<file path="src/rtl/deal_sequencer.sv">
// Card-request sequencer between the blackjack game FSM and the card generator.
// Optional DEAL_HOLE_CARD_EN flags the dealer's second initial card on out_hidden.
module deal_sequencer #(
    parameter int unsigned MAX_RETRY = 3
) (
    input  logic       clk,
    input  logic       reset,
    input  logic       deal_req,
    input  logic       hit_p_req,
    input  logic       hit_d_req,
    input  logic [2:0] test_sel,
    input  logic [3:0] card1_in,
    input  logic [3:0] card2_in,
    output logic       gen_on,
    output logic [2:0] gen_test,
    output logic       deal_ack,
    output logic       hit_p_ack,
    output logic       hit_d_ack,
    output logic       err,
    output logic       out_valid,
    output logic [3:0] out_card,
    output logic       out_dest,
    output logic       out_hidden,
    output logic       busy,
    output logic [5:0] dealt_cnt
);

    localparam int unsigned CARD_W  = 4;
    localparam int unsigned CNT_W   = 6;
    localparam int unsigned RETRY_W = 3;

    localparam logic [2:0] S_IDLE  = 3'd0;
    localparam logic [2:0] S_ISSUE = 3'd1;
    localparam logic [2:0] S_WAIT  = 3'd2;
    localparam logic [2:0] S_DLV0  = 3'd3;
    localparam logic [2:0] S_DLV1  = 3'd4;
    localparam logic [2:0] S_DONE  = 3'd5;

    localparam logic [1:0] JOB_DEAL  = 2'd0;
    localparam logic [1:0] JOB_HIT_P = 2'd1;
    localparam logic [1:0] JOB_HIT_D = 2'd2;

    logic [2:0]         state, state_next;
    logic [1:0]         job, job_next;
    logic               phase, phase_next;
    logic               abort, abort_next;
    logic [RETRY_W-1:0] retry_cnt, retry_next;
    logic [CARD_W-1:0]  card1, card1_next, card2, card2_next;
    logic [2:0]         test_next;
    logic               bad;

    logic               valid_next, dest_next, hidden_next;
    logic [CARD_W-1:0]  card_out_next;

    // Face-card codes 11..15 count as 10
    function automatic logic [CARD_W-1:0] clamp_card(input logic [CARD_W-1:0] c);
        return (c > CARD_W'(10)) ? CARD_W'(10) : c;
    endfunction

    always_ff @(posedge clk or posedge reset) begin
        if (reset) state <= S_IDLE;
        else       state <= state_next;
    end

    always_comb begin
        state_next = state;
        job_next   = job;
        phase_next = phase;
        abort_next = abort;
        retry_next = retry_cnt;
        card1_next = card1;
        card2_next = card2;
        test_next  = gen_test;
        bad        = 1'b0;
        case (state)
            S_IDLE: begin
                if (deal_req || hit_p_req || hit_d_req) begin
                    state_next = S_ISSUE;
                    phase_next = 1'b0;
                    abort_next = 1'b0;
                    retry_next = '0;
                    test_next  = test_sel;
                    if (deal_req)       job_next = JOB_DEAL;
                    else if (hit_p_req) job_next = JOB_HIT_P;
                    else                job_next = JOB_HIT_D;
                end
            end
            S_ISSUE: state_next = S_WAIT;
            S_WAIT: begin
                card1_next = clamp_card(card1_in);
                card2_next = clamp_card(card2_in);
                bad = (card1_in == '0) || ((job == JOB_DEAL) && (card2_in == '0));
                if (!bad) begin
                    state_next = S_DLV0;
                end else if (retry_cnt < RETRY_W'(MAX_RETRY)) begin
                    retry_next = retry_cnt + RETRY_W'(1);
                    state_next = S_ISSUE;
                end else begin
                    abort_next = 1'b1;
                    state_next = S_DONE;
                end
            end
            S_DLV0: state_next = (job == JOB_DEAL) ? S_DLV1 : S_DONE;
            S_DLV1: begin
                if (!phase) begin
                    phase_next = 1'b1;
                    retry_next = '0;
                    state_next = S_ISSUE;
                end else begin
                    state_next = S_DONE;
                end
            end
            S_DONE:  state_next = S_IDLE;
            default: state_next = S_IDLE;
        endcase
    end

    // Output values for the upcoming state, so every output leaves a flop
    always_comb begin
        valid_next    = (state_next == S_DLV0) || (state_next == S_DLV1);
        dest_next     = (job_next == JOB_HIT_D) || ((job_next == JOB_DEAL) && phase_next);
        card_out_next = '0;
        if (state_next == S_DLV0)      card_out_next = card1_next;
        else if (state_next == S_DLV1) card_out_next = card2_next;
`ifdef DEAL_HOLE_CARD_EN
        hidden_next = (state_next == S_DLV1) && (job_next == JOB_DEAL) && phase_next;
`else
        hidden_next = 1'b0;
`endif
    end

    always_ff @(posedge clk or posedge reset) begin
        if (reset) begin
            job        <= JOB_DEAL;
            phase      <= 1'b0;
            abort      <= 1'b0;
            retry_cnt  <= '0;
            card1      <= '0;
            card2      <= '0;
            gen_on     <= 1'b0;
            gen_test   <= '0;
            deal_ack   <= 1'b0;
            hit_p_ack  <= 1'b0;
            hit_d_ack  <= 1'b0;
            err        <= 1'b0;
            out_valid  <= 1'b0;
            out_card   <= '0;
            out_dest   <= 1'b0;
            out_hidden <= 1'b0;
            busy       <= 1'b0;
            dealt_cnt  <= '0;
        end else begin
            job        <= job_next;
            phase      <= phase_next;
            abort      <= abort_next;
            retry_cnt  <= retry_next;
            card1      <= card1_next;
            card2      <= card2_next;
            gen_test   <= test_next;
            gen_on     <= (state_next == S_ISSUE);
            deal_ack   <= (state_next == S_DONE) && (job_next == JOB_DEAL);
            hit_p_ack  <= (state_next == S_DONE) && (job_next == JOB_HIT_P);
            hit_d_ack  <= (state_next == S_DONE) && (job_next == JOB_HIT_D);
            err        <= (state_next == S_DONE) && abort_next;
            out_valid  <= valid_next;
            out_card   <= card_out_next;
            out_dest   <= valid_next && dest_next;
            out_hidden <= hidden_next;
            busy       <= (state_next != S_IDLE);
            if ((state == S_IDLE) && (state_next == S_ISSUE) && (job_next == JOB_DEAL))
                dealt_cnt <= '0;
            else if (out_valid && (dealt_cnt != {CNT_W{1'b1}}))
                dealt_cnt <= dealt_cnt + CNT_W'(1);
        end
    end

endmodule

</file>
<file path="config.mk">
export PLATFORM = asap7
export DESIGN_NAME = deal_sequencer
export DESIGN_NICKNAME = d
export VERILOG_FILES = /design/src/rtl/deal_sequencer.sv
export SDC_FILE = /design/constraint.sdc
export NUM_CORES = 1
export LEC_CHECK = 0
export BUFFER_PORTS_ARGS = -buffer_cell BUFx4_ASAP7_75t_R
export CAP_MARGIN = 20
export CORE_UTILIZATION = 55
export CORNER = WC
export DETAILED_ROUTE_END_ITERATION = 6
export PLACE_DENSITY_LB_ADDON = 0.2
export SETUP_SLACK_MARGIN = 20.0
export SYNTH_ARGS = -nofsm -noshare
export SYNTH_HDL_FRONTEND = slang
export SYNTH_SLANG_ARGS = --single-unit
</file>
<file path="constraint.sdc">
# times in ps, capacitances in fF
create_clock -name clk -period 510 [get_ports clk]
set_clock_uncertainty 10 [all_clocks]
set_input_delay 25.5 -clock clk [delete_from_list [all_inputs] [get_ports clk]]
set_output_delay 25.5 -clock clk [all_outputs]
set_load 10 [all_outputs]
</file>
## After elaboration in Yosys (flattened, before gate mapping)

Cells that the tools add are included.

- Equal/unequal tests: 15
- Reductions and logical operators: 25
- $lt $le $gt $ge: 3
- Multiplexer cells: 29
- $add $sub $neg: 2

Operators with widths:

| cell | number |
|---|---|
| two-way mux 3 bit | 8 |
| two-way mux 4 bit | 6 |
| one-hot mux 3 bit (5 select lines) | 1 |
| two-way mux 6 bit | 2 |
| logical AND 1 bit | 10 |
| equality test 3 x 2 -> 1 bit (second input constant) | 3 |
| equality test 3 bit (second input constant) | 3 |
| one-hot mux 3 bit (3 select lines) | 1 |
| > comparator 4 bit (second input constant) | 2 |
| logical NOT 4 bit | 2 |
| two-way mux 2 bit | 4 |
| inequality test 2 bit (second input constant) | 4 |
| adder 6 x 1 -> 6 bit (second input constant) | 1 |
| equality test 3 x 1 -> 1 bit (second input constant) | 2 |
| inequality test 6 bit (second input constant) | 1 |
| nonzero test 3 bit | 2 |
| logical OR 1 bit | 5 |
| two-way mux 1 bit | 5 |
| AND reduction 5 bit | 1 |
| logical NOT 2 bit | 2 |
| one-hot mux 1 bit (2 select lines) | 2 |
| adder 3 x 1 -> 3 bit (second input constant) | 1 |
| logical NOT 3 bit | 1 |
| less-than comparator 3 x 2 -> 1 bit (second input constant) | 1 |
| 4 further kinds | 4 |

- Logic and storage cells: 92
- Output and inout port bits: 22
- Register bits: 39
- Input port bits: 16

## Depth between registers and ports, before layout

Gate-level depths: netlist of the first run.

- Word-level depth: 9
- Depth in mapped cells: 8
- Mapped depth without buffers: 6

## Least setup slack after synthesis of the first run

Ideal clock, no wire load.

- Path type: register to register
- From: register state[1]
- To: register out_card[3]
- Setup time: 33.0 ps
- Clock period less this slack: 456.1 ps
- Data required time: 467.0 ps
- Buffers on the path: 2
- Cell stages (with the launch flop): 8
- Slack: 53.9 ps
- Arrival time: 413.2 ps
- Cells stage by stage: DFFASRHQNx1 > INVx1 > AND4x1 > AO221x1 > BUFx4f > AND3x2 > AO32x1 > BUFx3

- Cells in the longest elaborated chain, start to end: 5
- Elaborated cells between the ends (all ways): 13
- Classes of those cells: eq/ne: 6; mux: 6; reduce/logical: 1

RTL lines:

| element | RTL line | text |
|---|---|---|
| start, declared | 43 | `logic [2:0] state, state_next;` |
| start signal, assigned | 62 | `else state <= state_next;` |
| equality test 3 bit, or another cell as far along | 75 | `case (state)` |
| one-hot mux 3 bit (5 select lines) (*) | 75 |  |
| named net state_next[2] | 43 |  |
| equality test 3 bit | 124 | `else if (state_next == S_DLV1) card_out_next = card2_next;` |
| two-way mux 4 bit | 124 |  |
| two-way mux 4 bit (*) | 123 | `if (state_next == S_DLV0) card_out_next = card1_next;` |
| named net card_out_next[3] | 53 | `logic [CARD_W-1:0] card_out_next;` |
| end signal, assigned | 166 | `out_card <= card_out_next;` |
| end, declared | 21 | `output logic [3:0] out_card,` |

Mark *: on every way through the listed nets, which the timed path passes. The rest lies on a longest branch.
A chain may end at the register's enable or synchronous reset.

## Worst setup path in the final report of the first run

- From: register state[1]
- To: register out_card[0]

- Cells in the longest elaborated chain, start to end: 5
- Elaborated cells between the ends (all ways): 13
- Classes of those cells: eq/ne: 6; mux: 6; reduce/logical: 1

RTL lines:

| element | RTL line |
|---|---|
| equality test 3 bit, or another cell as far along | 75 |
| one-hot mux 3 bit (5 select lines) | 75 |
| equality test 3 bit | 124 |
| two-way mux 4 bit | 124 |
| two-way mux 4 bit (*) | 123 |

Every way passes the cells marked *; elsewhere a longest branch is shown, timed or not.

==> results of run 1 <==
==> timing repair <==
item | CTS | global route
setup buffers | 0 | 0
endpoints found under the hold margin | 24 | 2
gates resized for setup | 0 | 0
setup endpoints to repair | 0 | 0
hold buffers | 15 | 2
==> worst max-delay path, stage by stage, from the launching register on <==
cell and delay [ps]:
DFFASRHQNx1 135, INVx1 53, AND4x1 64, AO221x1 79, AND3x2 72, AO32x1 42
==> routing by layer <==
layer | vias to the layer above | share of wire | track usage
M1 | 707 | - | -
M6 | 0 | 0 | 0
M3 | 111 | 0.52 | 0.160
M2 | 945 | 0.33 | 0.151
M7 | - | 0 | 0
M5 | 0 | 0.054 | 0.0351
M4 | 28 | 0.093 | 0.0287
==> cells in the mapped netlist (4+ instances only) <==
library cell	number
AND2x2	4
BUFx2	5
DFFASRHQNx1	35
OAI21x1	7
BUFx3	4
OA21x2	7
NAND2x1	8
INVx1	35
OR3x1	6
AO32x1	4
NOR2x1	5
AND3x1	13
AO21x1	11
==> registers in the layout, indices dropped and copies added (netlist names) <==
| register | count |
|---|---|
| abort | 1 |
| busy | 1 |
| card2 | 4 |
| deal_ack | 1 |
| dealt_cnt | 6 |
| err | 1 |
| gen_on | 1 |
| gen_test | 3 |
| hit_d_ack | 1 |
| hit_p_ack | 1 |
| job | 2 |
| out_card | 4 |
| out_dest | 1 |
| out_valid | 1 |
| phase | 1 |
| retry_cnt | 3 |
| state | 3 |
==> power by group through the flow <==
stage	clock [mW]	combinational, mW	sequential, mW
floorplan	0	0.159	0.0946
global placement	0	0.175	0.0986
detailed placement	0	0.176	0.0989
CTS	0.0415	0.179	0.0973
global route	0.0434	0.188	0.0987
finish	0.0413	0.181	0.0975
==> worst min-delay path by stage <==
stage,slack [ps],startpoint,to
6_report,4,card1_in[0],out_card[0]
5_1_grt,0.3,card1_in[0],out_card[0]
4_1_cts,0.8,test_sel[0],gen_test[0]
3_5_place_dp,68,test_sel[2],gen_test[2]
3_3_place_gp,68,test_sel[2],gen_test[2]
2_1_floorplan,28,card2_in[3],card2[3]
==> layout make-up <==
class / count / area, µm²
fillers: 230 / 10.5
flip-flops and latches: 35 / 13.3
clock inverters: 1 / 0.0729
repair buffers: 55 / 5.06
tie cells: 36 / 1.57
clock buffers: 7 / 0.744
multi-input cells: 91 / 9.51
inverters: 37 / 1.66
well taps: 48 / 1.40
==> cell families after synthesis <==
logic type,after synthesis,share of synthesized area
compound gates,40,0.180
xor+xnor,2,0.0125
buf+inv,49,0.108
flops,35,0.518
other cells,2,0.00341
simple gates,49,0.179
==> per-stage QoR <==
stage          power (mW)  instance area [µm²]  instances  hold slack (ps)  utilization
6_report            0.319                 33.3        310             4.13        0.761
5_1_grt             0.330                 33.3        310            0.264        0.761
4_1_cts             0.318                 33.1        308            0.788        0.758
3_5_place_dp        0.275                 31.2        285             67.8        0.714
3_3_place_gp        0.273                 31.2        285             67.5        0.714
2_1_floorplan       0.254                 27.1        211             28.5            -
==> impl_metrics.json, run 1 <==
{
  "detail-route-antenna-nets": 0,
  "clock_latency_ps": 78,
  "reg2reg_slack_ps": 29,
  "r2r-start": "state[1]",
  "layout_common_cells": "36 x BUFx4, 35 x DFFASRHQNx1, 35 x TIEHIx1, 34 x INVx1, 24 x BUFx2",
  "grt_pass1_wl_um": 758,
  "crit_arrival_ps": 522,
  "rr_endpoint": "out_card[0]",
  "p_int_uw": 173,
  "hpwl_um": 339,
  "endpoint_kind": "register",
  "clock_sinks": 35,
  "dieHeight_um": 8.83,
  "clockRootBuffer": "BUFx2",
  "power_frac_seq": 0.305,
  "core_area_um2": 43.7,
  "switching_share": 0.459,
  "syn_to_final_growth_pct": 29.9,
  "postSynthAreaPerCell_um2": 0.145,
  "path_clk_slew_ps": 51,
  "dieArea_um2": 77.9,
  "ys_warn_count": 1,
  "fin_crit_ps": 481,
  "nets": 277,
  "status": "finished, final reports clean",
  "p_per_area_nw_per_um2": 9590,
  "cts_max_level": 2,
  "required_ps": 551,
  "wl_per_cell_um": 1.49,
  "finalSetupTns_ps": 0,
  "cap_viol_max_count": 0,
  "port_buffers": 36,
  "synth_ff_type": "DFFASRHQNx1",
  "synthArstFlopShare": 1.00,
  "rsz0062_at_grt": "false",
  "synth_seq_area_share": 0.518,
  "hp-class": "input port to register",
  "drv_slew": 0,
  "peakVddDrop_mv": 2.31,
  "crit_fanout": 7,
  "p_clk_frac": 0.129,
  "cts_tree": "built",
  "cp-start-kind": "register",
  "ios": 38,
  "preCtsSetupSlack_ps": 38.3,
  "synth_area_leaders": "DFFASRHQNx1 52%, INVx1 6.0%, AND3x1 4.4%",
  "wl_m2_um": 154,
  "die_w_um": 8.83,
  "worst_r2r_path_depth": 5,
  "syn_inst": 177,
  "clk_path_buf_depth": 2,
  "initial_core_util": 0.586,
  "dr.pass1.iters": 3,
  "slew_headroom": 0.277,
  "drive_above_1_share": 0.332,
  "grt_overflow_total": 0,
  "hold_viol_final": 0,
  "setup_viol": 0,
  "synth_seq_cells": 35,
  "worstMarginPinSlew_ps": 231,
  "drc_errors": 0,
  "period_share": 0.943,
  "synth_area_leader_cell": "DFFASRHQNx1",
  "vias": 1791,
  "p_sw_uw": 146,
  "fin_ws_ps": 29.1,
  "syn_area_um2": 25.6,
  "ys_types": 36,
  "grt_max_degree": 36,
  "fmax_mhz": 2080,
  "power.leakage_nw": 338,
  "critPathLaunch": "state[1]",
  "worstSetupPathType": "register to register",
  "grt_pass1_vias": 1745,
  "fp-row-count": 24,
  "cp-endpoint": "out_card[0]",
  "drt_iter0_drc": 30,
  "hold_depth": 3,
  "wl_m4_um": 43,
  "gp_congestion": 0.511,
  "mostFrequentLayoutCell": "BUFx4",
  "cts_inserted_buffers": 5,
  "p_comb_frac": 0.565,
  "antennaDiodeCount": 0,
  "gr-usage-all-layers": 0.0767,
  "wirelength_um": 463,
  "vias_per_cell": 5.78,
  "yosysTopAreaCellShare": 0.518,
  "wl_m3_um": 240
}
No activity file was read; power rests on OpenSTA's default activity.
==> inputs of run 2 (changes only) <==
Settings changed: ABC_AREA from default to 1, CORE_UTILIZATION 55 to 56.
==> run 2 against run 1 <==
  * First-iteration DRC count shrank 40%
  * Cell count increased by 17%
  * Largest cell class unchanged
  * Sequential share of layout area down 4.9 points
  * Non-clock buffer count stayed put
==> impl_metrics.json, run 2 <==
{
  "wirelength_um": 484,
  "cts_tree": "built",
  "yosysMostFrequentCell": "INVx1",
  "dieHeight_um": 9.24,
  "critPathLaunch": "state[1]",
  "antennaDiodeCount": 0,
  "dieArea_um2": 85.4,
  "p_per_area_nw_per_um2": 10100,
  "hp-class": "input port to register",
  "synth_area_leaders": "DFFASRHQNx1 45%, INVx1 7.6%, NOR2x1 7.4%",
  "synth_seq_area_share": 0.452,
  "nets": 326,
  "grt_pass1_vias": 1841,
  "clockRootBuffer": "BUFx2",
  "crit_arrival_ps": 506,
  "r2r-start": "state[1]",
  "cp_cell_sequence": "INVx4 > NAND3x2 > INVx5 > NAND2x2 > OAI21x1 > INVx4 > NOR2x1 > AND2x2",
  "cp-endpoint": "hit_d_ack",
  "worstSetupPathType": "register to register",
  "largest_register": "dealt_cnt",
  "endpoint_kind": "register",
  "crit_fanout": 10,
  "crit_family": "simple AND/OR/NAND/NOR gates",
  "required_ps": 550,
  "synth_ff_type": "DFFASRHQNx1",
  "core_area_um2": 50.4,
  "wl_per_cell_um": 1.33,
  "path_clk_slew_ps": 49,
  "layout_common_cells": "50 x INVx1, 36 x BUFx4, 35 x DFFASRHQNx1, 35 x TIEHIx1",
  "grt_max_degree": 36,
  "vias_per_cell": 5.47,
  "drv_slew": 0,
  "port_buffers": 36,
  "slew_headroom": 0.295,
  "cp.depth": 8,
  "cts_inserted_buffers": 5,
  "ios": 38,
  "gr-usage-all-layers": 0.0738,
  "worstMarginPinSlew_ps": 226,
  "ys_warn_count": 1,
  "gp_congestion": 0.556,
  "period_share": 0.913,
  "hold_viol_final": 0,
  "cp_common_cell": "INVx4",
  "grt_pass1_wl_um": 803,
  "dr.pass1.iters": 4,
  "drive_above_1_share": 0.309,
  "drc_errors": 0,
  "cp_slowest_cell": "DFFASRHQNx1",
  "cap_viol_max_count": 0,
  "synth_seq_cells": 35,
  "ys_types": 25,
  "initial_core_util": 0.582,
  "clock_latency_ps": 77,
  "power.leakage_nw": 393,
  "clock_sinks": 35,
  "syn_inst": 217,
  "cts_resized": 0,
  "largest_register_ffs": 6,
  "drt_iter0_drc": 18,
  "clk_path_buf_depth": 2,
  "yosysTopAreaCellShare": 0.452,
  "synth_area_leader_cell": "DFFASRHQNx1",
  "fmax_mhz": 2150,
  "synthArstFlopShare": 1.00,
  "peakVddDrop_mv": 2.19,
  "vias": 1986,
  "mostFrequentLayoutCell": "INVx1",
  "reg2reg_slack_ps": 44,
  "rsz0062_at_grt": "false",
  "hold_ws_ps": 6.55,
  "final_cell_area_um2": 38.0,
  "top_regs": "dealt_cnt x6, card2 x4, out_card x4",
  "placed_area_um2": 36.0,
  "syn_area_um2": 29.4,
  "setup_viol": 0,
  "worst_r2r_path_depth": 8,
  "cts_max_level": 2,
  "max_stage_delay_ps": 118,
  "postSynthAreaPerCell_um2": 0.135,
  "rr_endpoint": "hit_d_ack",
  "fin_util": 0.753,
  "die_w_um": 9.24,
  "fp-row-count": 26,
  "path_buf_inv": 3,
  "fin_crit_ps": 466,
  "status": "finished, final reports clean",
  "hpwl_um": 380,
  "syn_to_final_growth_pct": 29.3,
  "grt_overflow_total": 0,
  "finalSetupTns_ps": 0,
  "synth_commonest_cells": "51 x INVx1, 35 x DFFASRHQNx1, 25 x NOR2x1, 20 x NAND2x1, 17 x OAI21x1",
  "detail-route-antenna-nets": 0,
  "cp-start-kind": "register"
}
==> run 2: cell types whose count changed in the layout (fill, tap and decap cells not counted), moves of 4 or more <==
cell     delta
AND3x1     -10
NAND3x1     +5
AND2x2      +6
NAND2x2     +4
OAI21x1    +10
NOR2x1     +20
NAND2x1    +12
INVx1      +16
AO32x1      -4
==> run 2: repair_timing <==
action,CTS,global route
setup buffers,0,1
setup endpoints to repair,0,2
hold buffers,13,2
endpoints found under the hold margin,7,10
==> run 2: tightest hold or removal path, delay by kind of cell <==
family          cells  cell delay, ps
simple gates        1              17
compound gates      1              26
buf+inv             2              54
==> run 2: routing by layer <==
| metal | GRT usage | wire (µm) | vias to the layer above |
|---|---|---|---|
| M7 | 0 | 0 | - |
| M5 | 0.0261 | 21 | 0 |
| M3 | 0.146 | 248 | 90 |
| M4 | 0.0283 | 37 | 31 |
| M1 | - | - | 803 |
| M2 | 0.161 | 176 | 1062 |
| M6 | 0 | 0 | 0 |
==> run 2: final cells by class <==
| class | count | area, µm² |
|---|---|---|
| multi-input combinational | 123 | 13.2 |
| inverter | 54 | 2.52 |
| tie | 36 | 1.57 |
| clock buffer | 8 | 0.714 |
| timing repair buffer | 55 | 5.13 |
| sequential | 35 | 13.3 |
| tap | 52 | 1.52 |
| fill | 274 | 12.5 |
==> run 2: how the worst min path moves through the flow <==
stage,startpoint,end,slack (ps),cells past startpoint
after floorplan,test_sel[0],gen_test[0],26,1
after global routing,card2_in[3],card2[3],1,4
after CTS,card1_in[3],out_card[0],0.1,4
final,card2_in[3],card2[3],7,4
after global placement,test_sel[2],gen_test[2],64,2
after detailed placement,test_sel[2],gen_test[2],65,2
==> run 2: cells by family (layout without fill, tap and decap cells) <==
family | count (synthesis) | after routing | share of synthesized area
AND/OR/NAND/NOR | 79 | 79 | 0.281
buffers and inverters | 57 | 117 | 0.0943
flip-flops | 35 | 35 | 0.452
other | 2 | 36 | 0.00298
AO/OA/AOI/OAI | 42 | 42 | 0.159
XOR/XNOR | 2 | 2 | 0.0109
==> run 2: report_power, final <==
group	switching (mW)	internal [mW]	total (mW)	leakage [nW]
combinational	0.157	0.0837	0.241	309
clock	0.0202	0.0172	0.0374	10.8
sequential	0.0172	0.0865	0.104	73.3
total	0.194	0.187	0.382	393
==> run 2: metrics by stage <==
stage          setup slack (ps)  total power [mW]  std cells
3_3_place_gp               50.0             0.340        339
2_1_floorplan              44.6             0.301        251
4_1_cts                    31.7             0.381        360
6_report                   44.3             0.382        363
5_1_grt                    31.9             0.396        363
3_5_place_dp               39.7             0.342        339
==> inputs of run 3 (changes only) <==
--- a/config.mk
+++ b/config.mk
@@ -6,8 +6,8 @@
 export NUM_CORES = 1
 export LEC_CHECK = 0
-export ABC_AREA = 1
+export ABC_AREA = 0
 export BUFFER_PORTS_ARGS = -buffer_cell BUFx4_ASAP7_75t_R
 export CAP_MARGIN = 20
-export CORE_UTILIZATION = 56
+export CORE_UTILIZATION = 55
 export CORNER = WC
 export DETAILED_ROUTE_END_ITERATION = 6
==> constraint.sdc (replaced) <==
# times in ps, capacitances in fF
create_clock -name clk -period 510 [get_ports clk]
set_clock_uncertainty 10 [all_clocks]
set_input_delay 76.5 -clock clk [delete_from_list [all_inputs] [get_ports clk]]
set_output_delay 76.5 -clock clk [all_outputs]
set_load 10 [all_outputs]
==> run 3 against run 2 <==
  * Combinational power down 26%
  * Worst hold slack better by 25 ps
  * Wire length down 12%
  * Non-clock buffer count down 16
  * Die area down 8.8%
  * Register-to-register slack better by 6 ps
  * Final area down 16%
  * Power down 18%
  * Sequential cell count unchanged
  * Sequential power down 7%
  * Cell count down 19%
  * Largest cell class unchanged
  * Critical endpoint is now hit_p_ack
==> impl_metrics.json, run 3 (synthesis gave the netlist of run 1 again) <==
{
  "grt_pass1_vias": 1670,
  "cp_slowest_cell": "DFFASRHQNx1",
  "crit_fanout": 8,
  "drc_errors": 0,
  "cp-start-kind": "register",
  "place_inst": 286,
  "rsz0062_at_grt": "false",
  "wl_m2_um": 148,
  "cap_viol_max_count": 0,
  "finalSetupTns_ps": 0,
  "initial_core_util": 0.586,
  "cts_max_level": 2,
  "cts_resized": 0,
  "p_comb_frac": 0.572,
  "placed_area_um2": 31.3,
  "path_clk_slew_ps": 48,
  "r2r-start": "state[0]",
  "worstSetupPathType": "register to register",
  "syn_to_final_growth_pct": 24.9,
  "cts_tree": "built",
  "rr_endpoint": "hit_p_ack",
  "gr-usage-all-layers": 0.0725,
  "p_sw_uw": 143,
  "period_share": 0.901,
  "final_cell_area_um2": 32.0,
  "fillerInstances": 239,
  "setup_viol": 0,
  "hold_depth": 2,
  "nets": 261,
  "mostFrequentLayoutCell": "BUFx4",
  "status": "finished, final reports clean",
  "worst_r2r_path_depth": 6,
  "endpoint_kind": "register",
  "vias": 1718,
  "layout_common_cells": "36 x BUFx4, 35 x DFFASRHQNx1, 35 x TIEHIx1, 34 x INVx1, 13 x AND3x1",
  "port_buffers": 36,
  "path_buf_inv": 1,
  "cp.depth": 6,
  "wl_m3_um": 209,
  "p_clk_frac": 0.118,
  "fp-row-count": 24,
  "ios": 38,
  "peakVddDrop_mv": 1.99,
  "hpwl_um": 335,
  "fin_crit_ps": 460,
  "clk_path_buf_depth": 2,
  "antennaDiodeCount": 0,
  "hp-class": "input port to register",
  "p_int_uw": 168,
  "stdcell_count": 294,
  "switching_share": 0.459,
  "drive_above_1_share": 0.289,
  "power.total_uw": 312,
  "largest_register": "dealt_cnt",
  "power_frac_seq": 0.310,
  "dieHeight_um": 8.83,
  "cp_common_cell": "AND3x1",
  "crit_family": "simple AND/OR/NAND/NOR gates",
  "slew_headroom": 0.286,
  "wl_m4_um": 41,
  "clock_sinks": 35,
  "drt_iter0_drc": 15,
  "clockRootBuffer": "BUFx2",
  "grt_overflow_total": 0,
  "die_w_um": 8.83,
  "post-cts-setup-buffers": 0,
  "worstMarginPinSlew_ps": 229,
  "vias_per_cell": 5.84,
  "cp_cell_sequence": "AND3x2 > AND2x4 > AOI211x1 > INVx2 > AND3x1 > AND3x1",
  "detail-route-antenna-nets": 0,
  "cts_inserted_buffers": 5,
  "grt_pass1_wl_um": 714,
  "max_stage_delay_ps": 135,
  "grt_max_degree": 36,
  "dieArea_um2": 77.9,
  "clock_latency_ps": 77,
  "dr.pass1.iters": 2,
  "drv_slew": 0,
  "wirelength_um": 424,
  "p_per_area_nw_per_um2": 9730,
  "wl_per_cell_um": 1.44,
  "routed.top_layer": "M5",
  "top_regs": "dealt_cnt x6, card2 x4, out_card x4",
  "reg2reg_slack_ps": 50,
  "fin_util": 0.732,
  "fmax_mhz": 2180,
  "core_area_um2": 43.7,
  "crit_arrival_ps": 497,
  "worst_hold_path.endpoint": "gen_test[2]",
  "postCtsHoldBufs": 0,
  "gp_congestion": 0.503,
  "required_ps": 547,
  "largest_register_ffs": 6,
  "hold_viol_final": 0,
  "hold_path.startpoint": "test_sel[2]",
  "power.leakage_nw": 320
}
-- run 3: changes by cell type in the layout (fill, tap and decap cells not counted), sizes merged, moves of 4 or more --
cell / previous run / this run
NOR2: 28 / 5
NAND2: 24 / 8
NAND3: 7 / 0
AND2: 10 / 5
INV: 54 / 37
OAI21: 17 / 7
AO32: 0 / 4
AND3: 3 / 15
BUF: 63 / 47
-- run 3: worst max-delay path by stage --
| stage | slack [ps] | from | endpoint |
|---|---|---|---|
| after floorplan | 54 | state[1] | out_card[3] |
| after global placement | 58 | deal_req | out_card[3] |
| after detailed placement | 52 | deal_req | out_card[3] |
| after CTS | 50 | state[0] | hit_p_ack |
| after global routing | 35 | state[0] | hit_d_ack |
| final | 50 | state[0] | hit_p_ack |
-- run 3: area by class of cell --
cell class	count	area (µm²)	area share
inverters	37	1.66	0.0519
flip-flops and latches	35	13.3	0.414
repair buffers	39	3.89	0.122
tie cells	36	1.57	0.0492
multi-input cells	91	9.51	0.297
clock buffers	8	0.714	0.0223
well taps	48	1.40	0.0437
-- run 3: layer usage --
layer,up-vias,track usage
M5,0,0.0362
M1,675,-
M2,900,0.154
M6,0,0
M3,116,0.140
M7,-,0
M4,27,0.0261
-- run 3: power groups by stage --
stage          sequential, mW  combinational [mW]  clock, mW
3_5_place_dp           0.0983               0.178          0
4_1_cts                0.0965               0.178     0.0371
3_3_place_gp           0.0978               0.176          0
5_1_grt                0.0980               0.185     0.0394
2_1_floorplan          0.0946               0.159          0
6_report               0.0966               0.178     0.0369
-- run 3: metrics by stage --
stage,hold WS [ps],setup WS [ps]
after CTS,28.9,49.8
after global routing,24.0,34.8
after detailed placement,69.2,52.0
after global placement,69.5,58.1
final,31.1,50.3
after floorplan,65.0,53.9
